File: src/rtl/sd_multi_sector_reader.sv
// ---------------------------------------------------------------------------
// sd_multi_sector_reader
//
// Sequencer between an sd_controller and user logic. On a start request it
// reads NUM_SECTORS consecutive sectors beginning at base_addr, streams every
// received byte out with its byte/sector index, keeps a running 16-bit
// checksum of the run, aborts to an error state when the controller stalls
// for TIMEOUT_CYC cycles, and mirrors progress on five board LEDs.
//
// Parameters
//   SECTOR_BYTES  bytes per sector; byte_idx wraps at this value
//   NUM_SECTORS   sectors per run (>= 1)
//   BLOCK_ADDR    1: address step 1 (block addressing), 0: step SECTOR_BYTES
//   TIMEOUT_CYC   idle cycles tolerated while waiting for ready or a byte
//
// Ports
//   clk              in   system clock
//   reset            in   synchronous, active-high reset
//   start            in   one-cycle run request (accepted in IDLE/DONE/ERR)
//   base_addr        in   first sector address, latched on an accepted start
//   ctrl_ready       in   controller ready
//   ctrl_byte_avail  in   controller byte-available level
//   ctrl_dout        in   controller data byte
//   ctrl_rd          out  one-cycle read request to the controller
//   ctrl_address     out  sector address for the current read
//   byte_out         out  received byte
//   byte_valid       out  one-cycle strobe qualifying byte_out
//   byte_idx         out  byte position within the current sector
//   sector_idx       out  sector position within the run
//   checksum         out  sum of all accepted bytes of the run, mod 2^16
//   busy             out  run in progress
//   done             out  run finished successfully (held until next start)
//   error            out  run aborted by timeout (held until next start)
//   led              out  {error, done, busy, sector_idx[1:0]}
// ---------------------------------------------------------------------------
module sd_multi_sector_reader #(
  parameter int SECTOR_BYTES = 512,
  parameter int NUM_SECTORS  = 4,
  parameter int BLOCK_ADDR   = 1,
  parameter int TIMEOUT_CYC  = 2500000
) (
  input  logic                               clk,
  input  logic                               reset,
  input  logic                               start,
  input  logic [31:0]                        base_addr,
  input  logic                               ctrl_ready,
  input  logic                               ctrl_byte_avail,
  input  logic [7:0]                         ctrl_dout,
  output logic                               ctrl_rd,
  output logic [31:0]                        ctrl_address,
  output logic [7:0]                         byte_out,
  output logic                               byte_valid,
  output logic [$clog2(SECTOR_BYTES)-1:0]    byte_idx,
  output logic [$clog2(NUM_SECTORS+1)-1:0]   sector_idx,
  output logic [15:0]                        checksum,
  output logic                               busy,
  output logic                               done,
  output logic                               error,
  output logic [4:0]                         led
);

  localparam int BW = $clog2(SECTOR_BYTES);
  localparam int SW = $clog2(NUM_SECTORS + 1);
  localparam int TW = $clog2(TIMEOUT_CYC + 1);

  localparam logic [BW-1:0] LAST_BYTE   = BW'(SECTOR_BYTES - 1);
  localparam logic [BW-1:0] BYTE_ONE    = BW'(1);
  localparam logic [SW-1:0] LAST_SECTOR = SW'(NUM_SECTORS - 1);
  localparam logic [SW-1:0] SECTOR_ONE  = SW'(1);
  localparam logic [TW-1:0] TMO_LAST    = TW'(TIMEOUT_CYC - 1);
  localparam logic [TW-1:0] TMO_ONE     = TW'(1);
  localparam logic [31:0]   ADDR_STEP   = (BLOCK_ADDR != 0) ? 32'd1 : 32'(SECTOR_BYTES);

  typedef enum logic [2:0] {
    S_IDLE     = 3'd0,
    S_WAIT_RDY = 3'd1,
    S_ISSUE    = 3'd2,
    S_RECV     = 3'd3,
    S_NEXT     = 3'd4,
    S_DONE     = 3'd5,
    S_ERR      = 3'd6
  } state_t;

  state_t          state_r;
  state_t          state_nxt_s;
  logic            avail_q_r;
  logic [TW-1:0]   tmo_cnt_r;
  logic            accept_s;
  logic            last_byte_s;
  logic            start_ok_s;
  logic            tmo_count_s;
  logic            tmo_hit_s;
  logic            busy_nxt_s;
  logic            done_nxt_s;
  logic            error_nxt_s;
  logic            rd_nxt_s;
  logic [1:0]      sector_led_s;

  // A byte is taken only on a rising edge of byte_avail and only while receiving.
  assign accept_s    = (state_r == S_RECV) && ctrl_byte_avail && !avail_q_r;
  assign last_byte_s = accept_s && (byte_idx == LAST_BYTE);
  assign start_ok_s  = start && ((state_r == S_IDLE) || (state_r == S_DONE) || (state_r == S_ERR));
  // An edge in the timeout cycle counts as progress, so it cancels the timeout.
  assign tmo_count_s = ((state_r == S_WAIT_RDY) && !ctrl_ready) ||
                       ((state_r == S_RECV) && !accept_s);
  assign tmo_hit_s   = tmo_count_s && (tmo_cnt_r == TMO_LAST);

  // FSM state register.
  always_ff @(posedge clk) begin
    if (reset) begin
      state_r <= S_IDLE;
    end else begin
      state_r <= state_nxt_s;
    end
  end

  // FSM next-state logic.
  always_comb begin
    state_nxt_s = state_r;
    case (state_r)
      S_IDLE, S_DONE, S_ERR: begin
        if (start) state_nxt_s = S_WAIT_RDY;
        else       state_nxt_s = state_r;
      end
      S_WAIT_RDY: begin
        if (ctrl_ready)     state_nxt_s = S_ISSUE;
        else if (tmo_hit_s) state_nxt_s = S_ERR;
        else                state_nxt_s = S_WAIT_RDY;
      end
      S_ISSUE: state_nxt_s = S_RECV;
      S_RECV: begin
        if (last_byte_s)    state_nxt_s = S_NEXT;
        else if (tmo_hit_s) state_nxt_s = S_ERR;
        else                state_nxt_s = S_RECV;
      end
      S_NEXT: begin
        if (sector_idx == LAST_SECTOR) state_nxt_s = S_DONE;
        else                           state_nxt_s = S_WAIT_RDY;
      end
      default: state_nxt_s = S_IDLE;
    endcase
  end

  // FSM output decode, taken from the next state so the flags can be registered.
  always_comb begin
    busy_nxt_s  = 1'b0;
    done_nxt_s  = 1'b0;
    error_nxt_s = 1'b0;
    rd_nxt_s    = 1'b0;
    case (state_nxt_s)
      S_WAIT_RDY: busy_nxt_s = 1'b1;
      S_ISSUE: begin
        busy_nxt_s = 1'b1;
        rd_nxt_s   = 1'b1;
      end
      S_RECV:  busy_nxt_s  = 1'b1;
      S_NEXT:  busy_nxt_s  = 1'b1;
      S_DONE:  done_nxt_s  = 1'b1;
      S_ERR:   error_nxt_s = 1'b1;
      default: busy_nxt_s  = 1'b0;
    endcase
  end

  // Registered status flags and controller read strobe.
  always_ff @(posedge clk) begin
    if (reset) begin
      busy    <= 1'b0;
      done    <= 1'b0;
      error   <= 1'b0;
      ctrl_rd <= 1'b0;
    end else begin
      busy    <= busy_nxt_s;
      done    <= done_nxt_s;
      error   <= error_nxt_s;
      ctrl_rd <= rd_nxt_s;
    end
  end

  // Byte-available edge detector and the outgoing byte stream.
  always_ff @(posedge clk) begin
    if (reset) begin
      avail_q_r  <= 1'b0;
      byte_out   <= 8'd0;
      byte_valid <= 1'b0;
    end else begin
      avail_q_r  <= ctrl_byte_avail;
      byte_valid <= accept_s;
      if (accept_s) begin
        byte_out <= ctrl_dout;
      end
    end
  end

  // Run bookkeeping: byte/sector indices, checksum and sector address.
  always_ff @(posedge clk) begin
    if (reset) begin
      byte_idx     <= '0;
      sector_idx   <= '0;
      checksum     <= 16'd0;
      ctrl_address <= 32'd0;
    end else if (start_ok_s) begin
      byte_idx     <= '0;
      sector_idx   <= '0;
      checksum     <= 16'd0;
      ctrl_address <= base_addr;
    end else begin
      if (accept_s) begin
        checksum <= checksum + {8'd0, ctrl_dout};
        if (last_byte_s) byte_idx <= '0;
        else             byte_idx <= byte_idx + BYTE_ONE;
      end
      // Address only moves in NEXT, so it is stable from WAIT_RDY through RECV.
      if (state_r == S_NEXT) begin
        sector_idx   <= sector_idx + SECTOR_ONE;
        ctrl_address <= ctrl_address + ADDR_STEP;
      end
    end
  end

  // Idle-cycle counter; any cycle that is not a stall (or the hit itself) clears it.
  always_ff @(posedge clk) begin
    if (reset) begin
      tmo_cnt_r <= '0;
    end else if (tmo_count_s && !tmo_hit_s) begin
      tmo_cnt_r <= tmo_cnt_r + TMO_ONE;
    end else begin
      tmo_cnt_r <= '0;
    end
  end

  // Low LED pair shows the sector index, zero-extended when the index is 1 bit wide.
  always_comb begin
    sector_led_s = 2'(sector_idx);
  end

  assign led = {error, done, busy, sector_led_s};

endmodule

File: config.mk
export PLATFORM = ihp-sg13g2
export DESIGN_NAME = sd_multi_sector_reader
export DESIGN_NICKNAME = d
export VERILOG_FILES = /design/src/rtl/sd_multi_sector_reader.sv
export SDC_FILE = /design/constraint.sdc
export NUM_CORES = 1
export LEC_CHECK = 0
export BUFFER_PORTS_ARGS = -buffer_cell sg13g2_buf_2
export CELL_PAD_IN_SITES_DETAIL_PLACEMENT = 1
export CELL_PAD_IN_SITES_GLOBAL_PLACEMENT = 2
export CORE_MARGIN = 22
export CORE_UTILIZATION = 25
export CTS_BUF_LIST = sg13g2_buf_2
export DETAILED_ROUTE_END_ITERATION = 10
export PLACE_DENSITY_LB_ADDON = 0.25
export SYNTH_ARGS = -nofsm -noshare
export SYNTH_HDL_FRONTEND = slang
export SYNTH_SLANG_ARGS = --single-unit
File: constraint.sdc
create_clock -name clk -period 1.6 [get_ports clk]
set_clock_uncertainty 0.05 [all_clocks]
set_input_delay 0 -clock clk [delete_from_list [all_inputs] [get_ports clk]]
set_output_delay 0 -clock clk [all_outputs]
set_load 0.005 [all_outputs]
==> results by stage, run 1 <==
Synth:
- The synthesized netlist contains 34 unique library cells.
- The synthesis warning total is 1.
- The mean area per synthesized cell is 15.6 um^2.
- After technology mapping, the gate count stands at 636.
- The cell area that synthesis handed to floorplanning was 0.00992 mm^2.
- The register area share after synthesis is 48.9%.
- The flip-flop and latch count after synthesis is 99.

Finish:
- The area of combinational cells with multiple inputs is 0.00466 mm^2.
- The top cell types in the final layout, fill and taps aside, are 150 x sg13g2_buf_2, 111 x sg13g2_buf_1, 107 x sg13g2_nor2_1, 99 x sg13g2_tiehi, 94 x sg13g2_dfrbpq_1.
- The repair_antennas step left the layout with diodes totalling 0.
- In the final layout, flip-flops and latches occupy 0.00486 mm^2.
- Leaving out fill and tap cells, the most frequent cell in the layout is sg13g2_buf_2.
- The net total in the final layout is 1049.
- From synthesis to final layout, the design area changed by 36.1%.
- The fill cell total of the finished layout is 2889.
- Cells with a size suffix above 1 make up 19.0% of the layout.

STA:
- The number of max-fanout violations in the final report was 1.
- The tightest hold margin is 0.126 ns.
- Once routing completed, OpenROAD measured the worst setup slack at 0.00685 ns.
- The number of max-slew violations in the final report is 0.
- Setup violations remaining at the end of the flow were counted as 0.
- For the pin with the worst max-slew slack, the measured transition is 0.376 ns.
- Setup repair after global routing could not meet its margin everywhere.
- The portion of the clock cycle consumed by the worst path in the final layout is 99.6%.
- The achievable clock frequency is 628 MHz.
- The worst relative slew slack is 85.0%.
- The final hold violation count is 0.
- Subtracting the final worst setup slack from the clock period gives 1.59 ns.

CTS:
- Clock latency on the worst-skew pair, taken at its later pin, is 0.38 ns.
- The clock net sink count is 99.
- The master cell of the clock root buffer is sg13g2_buf_2.
- The clock-pin slew on the worst setup and hold paths is 0.09 ns.
- The number of H-tree levels is 4.
- The CTS tree is done.
- The maximum root-to-sink buffer count is 2.
- The number of clock buffers inserted by TritonCTS is 17.

Power:
- The largest vdd supply drop is 5930 uV.
- For this design the ratio of total power to cell area is 351 mW/mm^2.
- The power dissipated by switching net loads is 0.000875 W.
- Sequential cells burn 72.3% of the power.
- Internal power comes to 0.00386 W.
- The proportion of power drawn by the clock network is 17.4%.
- The share of power burned in combinational logic is 10.3%.
- In this run switching power makes up 18.5% of total power.
- The leakage power summed over all cells is 1560 nW.

Detailed routing:
- The iteration count of the initial detailed-routing pass is 4.
- The first routing iteration left 168 violations.
- The via-per-instance ratio is 5.09.
- The routed wirelength normalized by instance count is 24.8 um.
- The final route contains 5163 vias.
- In the routed design, unresolved DRC markers number 0.
- The number of routed nets with antenna violations is 0.
- For this block, the routed nets add up to 25100 um of wire.

Floorplanning:
- The vertical die dimension is 243 um.
- The number of rows created at floorplan is 52.
- The die is 243 um wide.
- The I/O pin total is 123.
- The tapcell count is 0.
- The initial utilization of the core area, before any placement, comes to 25.4%.
- The die covers 0.0591 mm^2.
- The core outline area is 0.0391 mm^2.

Placement:
- The setup slack at placement is -0.102 ns.
- The detailed-placement wirelength estimate is 19900 um.
- The total of buffers placed on input and output ports is 122.
- The congestion estimate from routability-driven global placement came to 0.536.

Worst setup path:
- The arrival time at the worst endpoint is 1.81 ns.
- The critical path start-end classification is register to register.
- STA classifies the critical path endpoint as a register.
- For the worst setup path, the data required time is 1.81 ns.
- The category of the worst setup path launch point is a register.
- Of all nets on the critical path, the largest fanout is 3.

Job:
- The tool flagged a number of max-cap violations equal to 0.

GRT:
- Global routing finished with a remaining overflow of 0.
- The largest net degree at the start of global routing is 17.
- The number of global-route vias before repair is 5868.
- In the global route stage, overall resource usage came out at 5.66%.
- The number of antenna violations at the first check in global routing is 1.
- The wire length of the first global-routing pass is 38500 um.

Worst hold path:
- The tightest min-delay check is of the input port to register type.

Run status:
- The flow ran to the end, but the final reports show violations.
- The final reports fail on fanout limit.
==> cell type report <==
cell class                      count  share of cell area (%)
Sequential cell                    99                    36.0
Multi-Input combinational cell    468                    34.5
Timing Repair Buffer              298                    21.7
Tie cell                           99                    5.32
Clock buffer                       17                    1.14
Inverter                           21                   0.847
Clock inverter                     13                   0.524
==> stage by stage <==
step	cell area (um^2)	total power (W)	utilization, %	setup TNS [ns]	instances
3_3_place_gp	12300	0.00392	31.4	-0.359	919
3_5_place_dp	12300	0.00392	31.4	-0.399	919
5_1_grt	13500	0.00495	34.6	-1.51	1015
2_1_floorplan	10600	0.00370	-	-0.446	734
6_report	13500	0.00473	34.6	0	1015
4_1_cts	13300	0.00480	34.0	0	1001
==> state kept, by name, indices dropped and copies added (netlist names) <==
register      flops
avail_q_r         1
busy              1
byte_idx          9
byte_out          8
byte_valid        1
checksum         16
ctrl_address     32
ctrl_rd           1
done              1
error             1
sector_idx        3
state_r           3
tmo_cnt_r        22
==> layer usage <==
metal | track usage (%) | wire length, um | up-vias
Metal4 | 0 | 103 | 2
Metal2 | 13.4 | 13400 | 2258
Metal1 | - | - | 2887
Metal5 | 0 | 14 | -
Metal3 | 9.60 | 11600 | 16
==> worst paths after layout <==
check             slack, ns  depth (start not counted)                          start                             to
setup / recovery      0.007                         10  ctrl_address[10]$_SDFFE_PP0P_  ctrl_address[31]$_SDFFE_PP0P_
hold / removal         0.13                          4                   base_addr[5]   ctrl_address[5]$_SDFFE_PP0P_
setup reg to reg      0.007                         10  ctrl_address[10]$_SDFFE_PP0P_  ctrl_address[31]$_SDFFE_PP0P_
hold reg to reg        0.27                          2       byte_out[3]$_SDFFE_PP0P_       byte_out[3]$_SDFFE_PP0P_
==> power by group through the flow <==
stage	Sequential (W)	Combinational, W	Clock [W]
2_1_floorplan	0.00351	0.000194	0
3_3_place_gp	0.00350	0.000420	0
3_5_place_dp	0.00350	0.000418	0
4_1_cts	0.00341	0.000490	0.000893
5_1_grt	0.00341	0.000550	0.000992
6_report	0.00342	0.000486	0.000826
==> critical path, stage by stage, from the launching register on <==
cell and delay [ns]:
sg13g2_dfrbpq_1 0.21, sg13g2_nand3_1 0.14, sg13g2_nor4_2 0.18, sg13g2_nand4_1 0.18, sg13g2_nor4_2 0.11, sg13g2_buf_2 0.13, sg13g2_nand3_1 0.08, sg13g2_buf_4 0.11
sg13g2_a21o_1 0.11, sg13g2_a221oi_1 0.13, sg13g2_nor2_1 0.06
==> synthesized netlist by cell type <==
master | n | area [um^2]
sg13g2_or4_1 | 1 | 14.5
sg13g2_or2_1 | 7 | 63.5
sg13g2_nor3_1 | 22 | 200
sg13g2_nand2_1 | 55 | 399
sg13g2_and3_1 | 7 | 88.9
sg13g2_nand3b_1 | 1 | 12.7
sg13g2_a21oi_2 | 1 | 14.5
sg13g2_or3_1 | 7 | 88.9
sg13g2_and3_2 | 3 | 38.1
sg13g2_xnor2_1 | 35 | 508
sg13g2_o21ai_1 | 34 | 308
sg13g2_a21oi_1 | 49 | 445
sg13g2_buf_2 | 1 | 9.07
sg13g2_nor3_2 | 1 | 16.3
sg13g2_and2_1 | 14 | 127
sg13g2_xor2_1 | 20 | 290
sg13g2_buf_1 | 43 | 312
sg13g2_inv_1 | 21 | 114
sg13g2_a22oi_1 | 11 | 119
sg13g2_buf_8 | 3 | 70.8
sg13g2_nand3_1 | 27 | 245
sg13g2_mux2_1 | 1 | 18.1
sg13g2_nor4_2 | 3 | 65.3
sg13g2_nand2b_1 | 2 | 18.1
sg13g2_tiehi | 1 | 7.26
sg13g2_a221oi_1 | 14 | 203
sg13g2_nor2b_2 | 1 | 12.7
sg13g2_nor2_1 | 110 | 798
sg13g2_nor2b_1 | 11 | 99.8
sg13g2_a21o_1 | 6 | 76.2
sg13g2_dfrbpq_1 | 99 | 4850
sg13g2_nand4_1 | 14 | 152
sg13g2_and4_1 | 3 | 43.5
sg13g2_nor4_1 | 8 | 87.1
==> kinds of logic (layout without fill, tap and decap cells) <==
kind of cell / after synthesis / count (layout) / synth area share, %
AOI/OAI and AO/OA: 115 / 115 / 11.8
other: 1 / 99 / 0.0732
DFF: 99 / 99 / 48.9
and+or+nand+nor: 297 / 297 / 25.9
muxes: 1 / 1 / 0.183
xor gates and xnor gates: 55 / 55 / 8.05
buffers and inverters: 68 / 349 / 5.10
==> timing repair <==
action                     in CTS  in global routing
setup endpoints to repair      17                 31
setup buffers                   7                 14
resized for setup               3                 26
hold endpoints to repair       57                  0
pin swaps                      10                 36
hold buffers                   45                  0
Note: power is estimated with default switching activity, not from simulation.
==> run 2, diff against run 1 <==
Settings changed: MAX_ROUTING_LAYER set to Metal4.
==> results by stage, run 2 (synthesized netlist as in run 1, its figures left out) <==
GRT:
- The number of global-route vias before repair is 5901.
- The wire length of the first global-routing pass is 38600 um.
- Entering global routing, the biggest net connects 17 pins.
- The total routing usage reported by global routing is 7.86%.
- The global-route congestion overflow total is 0.
- The number of antenna violations at the first check in global routing is 1.

Worst setup path:
- The worst setup path is captured at a register.
- Data arrives at the worst endpoint at 1.80 ns.
- The data required time at the worst endpoint is 1.82 ns.
- The biggest fanout along the worst timing path is 3.
- The worst reg-to-reg setup slack is 0.02 ns.
- The category of the worst setup path launch point is a register.
- The critical path start-end classification is register to register.

CTS:
- The clock-pin slew on the worst setup and hold paths is 0.09 ns.
- Clock tree synthesis found a total of 99 sinks.
- The number of H-tree levels is 4.
- Clock latency on the worst-skew pair, taken at its later pin, is 0.39 ns.
- The maximum root-to-sink buffer count is 2.
- Buffers inserted during clock tree synthesis total 17.
- The tree is rooted in a sg13g2_buf_2.
- The CTS tree is done.

Floorplanning:
- Row generation in the floorplan step produced 52 rows.
- The flow inserted 0 tap cells.
- The die extent in x is 243 um.
- The die is 243 um tall.
- The total area inside the core boundary comes to 0.0391 mm^2.
- The die covers 0.0591 mm^2.
- The initial cell density of the core is 25.4%.
- During I/O placement, the number of pins put on the boundary was 123.

Finish:
- At the end of the flow, the number of nets in the layout was 1048.
- The layout overhead on the synthesized area is 36.0%.
- The most common cell after layout, fill and taps aside is sg13g2_buf_2.
- Fill cells in the final layout number 2889.
- The area of combinational cells with multiple inputs is 0.00465 mm^2.
- Excluding fillers, the count of instances in the completed layout stands at 1015.
- The combined flip-flop and latch cell area is 0.00486 mm^2.
- In the final layout, the registers with the most flip-flops are ctrl_address (32), tmo_cnt_r (22), checksum (16).
- In the final layout, the share of cells above drive strength 1 is 18.8%.
- The flip-flop count of the largest register after layout is 32.
- In the layout the commonest cells are 150 x sg13g2_buf_2, 110 x sg13g2_buf_1, 107 x sg13g2_nor2_1, 99 x sg13g2_tiehi, 94 x sg13g2_dfrbpq_1.
- The register with the highest flop count is ctrl_address.

Detailed routing:
- The routed wirelength normalized by instance count is 24.7 um.
- Detailed routing placed a total of 11500 um of wire on Metal3.
- The first routing iteration left 168 violations.
- After detailed routing, the total wire length is 25100 um.
- In the detailed route, the total length drawn on Metal4 is 113 um.
- The number of routed nets with antenna violations is 0.
- Dividing the detail-routed via count by the number of cells gives 5.09.
- The wire length on Metal2 is 13400 um.
- The first detailed-routing pass ran for 4 iterations.
- The post-detailed-route DRC marker count is 0.
- Across all layers, the routed design uses 5162 vias.

STA:
- Across all setup checks in the final design, the least slack found is 0.0177 ns.
- Setup repair after global routing could not meet its margin everywhere.
- For the pin with the worst max-slew slack, the measured transition is 0.369 ns.
- The total setup violations reported at the end of the flow is 0.
- The number of max-slew violations in the final report is 0.
- The clock period could shrink to 1.58 ns.
- The achievable clock frequency is 632 MHz.
- The number of max-fanout violations in the final report came to 1.
- The worst relative slew slack is 85.3%.
- The portion of the clock cycle consumed by the worst path in the final layout is 98.9%.
- The final hold violation count is 0.

Placement:
- The total of buffers placed on input and output ports is 122.
- The detailed-placement wirelength estimate is 19900 um.
- The cell total after placement is 919.
- Routability-driven placement finished with a final weighted congestion of 0.666.
- At the placement stage, the worst setup path has a slack of -0.102 ns.

Worst hold path:
- In this run the worst hold path is classified as input port to register.

Power:
- The largest vdd supply drop is 5930 uV.
- Power spread over the standard cell area amounts to 351 mW/mm^2.
- The leakage power summed over all cells is 1560 nW.

Run status:
- The final reports fail on fanout limit.
- The flow ran to the end, but the final reports show violations.

Job:
- The number of max-cap violations is 0.
==> run 2: worst max-delay path, cell delays in order (launching register included) <==
cell and delay (ns):
sg13g2_dfrbpq_1 0.21, sg13g2_nand3_1 0.14, sg13g2_nor4_2 0.18, sg13g2_nand4_1 0.18, sg13g2_nor4_2 0.11, sg13g2_buf_2 0.13, sg13g2_nand3_1 0.08, sg13g2_buf_4 0.11
sg13g2_a21o_1 0.10, sg13g2_a221oi_1 0.13, sg13g2_nor2_1 0.05
==> run 2: worst paths after layout <==
check | startpoint | to | cells past startpoint
setup / recovery | ctrl_address[10]$_SDFFE_PP0P_ | ctrl_address[31]$_SDFFE_PP0P_ | 10
hold / removal | base_addr[5] | ctrl_address[5]$_SDFFE_PP0P_ | 4
setup reg to reg | ctrl_address[10]$_SDFFE_PP0P_ | ctrl_address[31]$_SDFFE_PP0P_ | 10
hold reg to reg | byte_out[3]$_SDFFE_PP0P_ | byte_out[3]$_SDFFE_PP0P_ | 2
==> run 2: report_power, final <==
part	internal [W]	switching, W	total, W
clock network	0.000234	0.000598	0.000833
registers	0.00339	0.0000330	0.00342
logic	0.000235	0.000249	0.000484
==> run 2: metrics by stage <==
| stage | util (%) | power (W) | TNS, ns | hold slack, ns | cell area, um^2 |
|---|---|---|---|---|---|
| floorplan | - | 0.00370 | -0.446 | 0.0401 | 10600 |
| global placement | 31.4 | 0.00392 | -0.359 | 0.124 | 12300 |
| detailed placement | 31.4 | 0.00392 | -0.399 | 0.125 | 12300 |
| CTS | 34.0 | 0.00480 | 0 | 0.0886 | 13300 |
| global route | 34.5 | 0.00496 | -1.43 | 0.0403 | 13500 |
| finish | 34.5 | 0.00474 | 0 | 0.124 | 13500 |
==> run 2: what timing repair did <==
item | CTS | global route
hold endpoints to repair | 57 | 0
hold buffers | 45 | 0
setup buffers | 7 | 13
setup endpoints to repair | 17 | 32
pin swaps | 10 | 34
gates resized for setup | 3 | 24
==> run 2: layer usage <==
metal   GRT usage [%]  part of all wire [%]  vias up
Metal4              0                  0.45        0
Metal1              -                     -     2885
Metal5              -                     0        -
Metal2           13.5                    54     2257
Metal3           9.60                    46       20
==> run 2: layout make-up <==
cell class | count | share of cell area [%]
tie | 99 | 5.33
clock buffer | 17 | 1.14
timing repair buffer | 297 | 21.6
sequential | 99 | 36.0
antenna | 1 | 0.0404
multi-input combinational | 468 | 34.5
inverter | 21 | 0.848
clock inverter | 13 | 0.525
==> run 3, diff against run 2 <==
Settings changed: BUFFER_PORTS_ARGS -buffer_cell sg13g2_buf_2 to -buffer_cell sg13g2_buf_4.
Clock period 1.6 ns to 1.8 ns, I/O delays scaled along.
==> results by stage, run 3 (synthesized netlist as in run 1, its figures left out) <==
STA:
- Setup violations remaining at the end of the flow were counted as 0.
- The worst path in the final design needs a cycle of 1.70 ns, including I/O delays and setup.
- The number of max-fanout violations in the final report is 1.
- After layout, the worst path uses 94.5% of the clock period.
- The slew at the pin closest to its max-slew limit is 0.359 ns.
- Based on the critical path, the design can be clocked at up to 588 MHz.
- After routing, the total negative slack on setup checks comes to 0 ns.
- On the final layout, the worst hold slack is 0.126 ns.
- The final hold violation count is 0.
- The number of max-slew violations in the final report is 0.
- The final worst-path setup slack is 0.0981 ns.
- Setup repair after global routing could not meet its margin everywhere.
- The worst relative slew slack is 85.7%.

Power:
- Per report_power, the clock group accounts for 17.5% of the total.
- The analysis attributes to cell leakage a power of 1570 nW.
- The power dissipated by switching net loads is 0.000794 W.
- The post-layout total power is 0.00425 W.
- Of the total power, the share spent switching nets is 18.7%.
- IR analysis of the VDD net gives a maximum drop of 3380 uV.
- The share of power burned in combinational logic is 10.7%.
- Power spread over the standard cell area amounts to 312 mW/mm^2.
- The fraction of power consumed by sequential logic is 71.8%.
- The internal power component is 0.00345 W.

Finish:
- In the layout the commonest cells are 122 x sg13g2_buf_4, 109 x sg13g2_nor2_1, 99 x sg13g2_tiehi, 94 x sg13g2_dfrbpq_1, 68 x sg13g2_buf_1.
- Cells with a size suffix above 1 make up 17.4% of the layout.
- The net total in the final layout is 997.
- The register with the most flip-flops in the layout has 32 of them.
- ctrl_address holds more flip-flops than any other register.
- The most common cell after layout, fill and taps aside is sg13g2_buf_4.
- The layout overhead on the synthesized area is 37.3%.
- The finished cells cover 0.0136 mm^2.
- The largest registers in the layout are ctrl_address (32), tmo_cnt_r (22), checksum (16).

Floorplanning:
- The floorplan has 52 rows.
- The area of the die is 0.0591 mm^2.
- In this run the count of I/O pins placed on the die edge is 123.
- The die is 243 um tall.
- The flow inserted 0 tap cells.
- The initial cell density of the core is 25.4%.
- The core region is 0.0391 mm^2.
- Measured along the x axis, the die boundary spans 243 um.

Worst setup path:
- The arrival time at the worst endpoint is 1.92 ns.
- The data required time at the worst endpoint is 2.02 ns.
- In this run the critical register-to-register path is captured at ctrl_address[30]$_SDFFE_PP0P_.
- The worst register-to-register path has a depth of 10.
- The worst setup path startpoint is ctrl_address[0]$_SDFFE_PP0P_.
- The cell seen most often among critical-path stages is sg13g2_and3_2.
- The cell family with the largest share of critical-path delay is simple AND/OR/NAND/NOR gates.
- The critical path start-end classification is register to register.
- The number of buffers and inverters on the critical path is 2.
- The worst reg-to-reg setup slack is 0.1 ns.
- The category of the worst setup path launch point is a register.
- For this design, the slowest cell found on the critical path is sg13g2_dfrbpq_1.
- The critical path goes through and3_2 > and3_2 > nand4_1 > nor4_2 > buf_2 > buf_1 > nand3_1 > nor3_2 > xnor2_1 > a21oi_1.
- The launching point of the worst reg2reg path is ctrl_address[0]$_SDFFE_PP0P_.
- The largest single stage delay on the critical path is 0.22 ns.
- Of all nets on the critical path, the largest fanout is 5.
- The kind of end point of the critical path is a register.

Detailed routing:
- The routed wirelength normalized by instance count is 26.9 um.
- Detailed routing inserted a total of 5215 vias.
- The routed length on Metal3 is 11500 um.
- In the routed layout, each cell is associated on average with a via count of 5.41.
- The post-detailed-route DRC marker count is 0.
- Detailed routing placed a total of 184 um of wire on Metal4.
- The violation count after the first detailed-routing iteration is 181.
- The number of routed nets with antenna violations is 0.
- The iteration count of the initial detailed-routing pass is 4.
- In the final routing, the length of wire on Metal2 measures 14300 um.
- After detailed routing, the total wire length is 25900 um.

GRT:
- Entering global routing, the biggest net connects 17 pins.
- The first global-routing pass estimated 39800 um of wire.
- In the global route stage, Metal2 resource usage came out at 14.6%.
- The busiest metal layer after global routing is Metal2.
- The number of antenna violations at the first check in global routing is 1.
- The total routing usage reported by global routing is 8.11%.
- The Metal4 track demand over resource in global routing is 0%.
- The global-route congestion overflow total is 0.
- The number of global-route vias before repair is 5720.
- The Metal3 usage is 9.37%.

Worst hold path:
- The classification of the worst-slack hold path is input port to register.
- The end point of the most critical hold path is ctrl_address[5]$_SDFFE_PP0P_.
- The hold path depth is 4.
- The worst hold path begins at base_addr[5].

CTS:
- The root buffer cell chosen for the clock tree is sg13g2_buf_2.
- The clock-pin slew on the worst setup and hold paths is 0.09 ns.
- The number of H-tree levels is 4.
- TritonCTS created 17 clock buffers.
- The clock net sink count is 99.
- The maximum root-to-sink buffer count is 2.
- The later-pin clock latency in the skew report is 0.38 ns.
- TritonCTS built the clock tree.

Placement:
- The post-placement cell area is 0.0125 mm^2.
- Timing analysis after detailed placement gives a worst setup slack of -0.0337 ns.
- Detailed placement finished with a half-perimeter wire length of 20400 um.
- At the end of routability-driven placement, the weighted congestion stood at 0.659.
- The count of buffers added on input and output ports is 122.

Run status:
- The flow ran to the end, but the final reports show violations.
- The checks that failed: fanout limit.

Job:
- Across the run, the number of max-cap violations was 0.
[run 3: cell count changes in the layout (fill, tap and decap cells not counted), sizes merged]
cell         delta
buf            -52
dlygate4sd3     +1
[run 3: worst max path at each step]
stage,to,depth (start not counted)
after floorplan,ctrl_address[30]$_SDFFE_PP0P_,11
after global placement,ctrl_address[31]$_SDFFE_PP0P_,8
after detailed placement,ctrl_address[26]$_SDFFE_PP0P_,9
after CTS,ctrl_address[26]$_SDFFE_PP0P_,10
after global routing,ctrl_rd$_SDFF_PP0_,9
final,ctrl_address[30]$_SDFFE_PP0P_,10
[run 3: final cells by class]
cell class / count / area [um^2]
Inverter: 21 / 114
Clock inverter: 13 / 70.8
Timing Repair Buffer: 246 / 3110
Clock buffer: 17 / 154
Sequential cell: 99 / 4860
Tie cell: 99 / 719
Fill cell: 2844 / 25400
Antenna cell: 1 / 5.44
Multi-Input combinational cell: 468 / 4590
[run 3: power by group through the flow]
stage | Clock (W) | Sequential, W | Combinational [W]
CTS | 0.000801 | 0.00304 | 0.000455
global placement | 0 | 0.00312 | 0.000385
global route | 0.000884 | 0.00304 | 0.000508
finish | 0.000744 | 0.00305 | 0.000456
detailed placement | 0 | 0.00312 | 0.000391
floorplan | 0 | 0.00312 | 0.000172
[run 3: layer usage]
metal / vias to the layer above / share of wire [%]
Metal1: 2774 / -
Metal2: 2391 / 55
Metal4: 0 / 0.71
Metal5: - / 0
Metal3: 50 / 44
[run 3: repair_timing]
item,in CTS,in global routing
hold endpoints to repair,64,0
setup buffers,3,11
pin swaps,3,14
resized for setup,0,13
hold buffers,46,0
endpoints found under the setup margin,6,18
[run 3: per-stage QoR]
stage / util, % / instances
finish: 34.9 / 964
CTS: 34.5 / 952
floorplan: - / 734
global placement: 32.0 / 873
detailed placement: 32.0 / 873
global route: 34.9 / 964
[run 3: tightest hold or removal path, delay by kind of cell]
family	cells	cell delay, ns
and+or+nand+nor	1	0.03
buffers and inverters	2	0.44
AOI/OAI and AO/OA	1	0.06
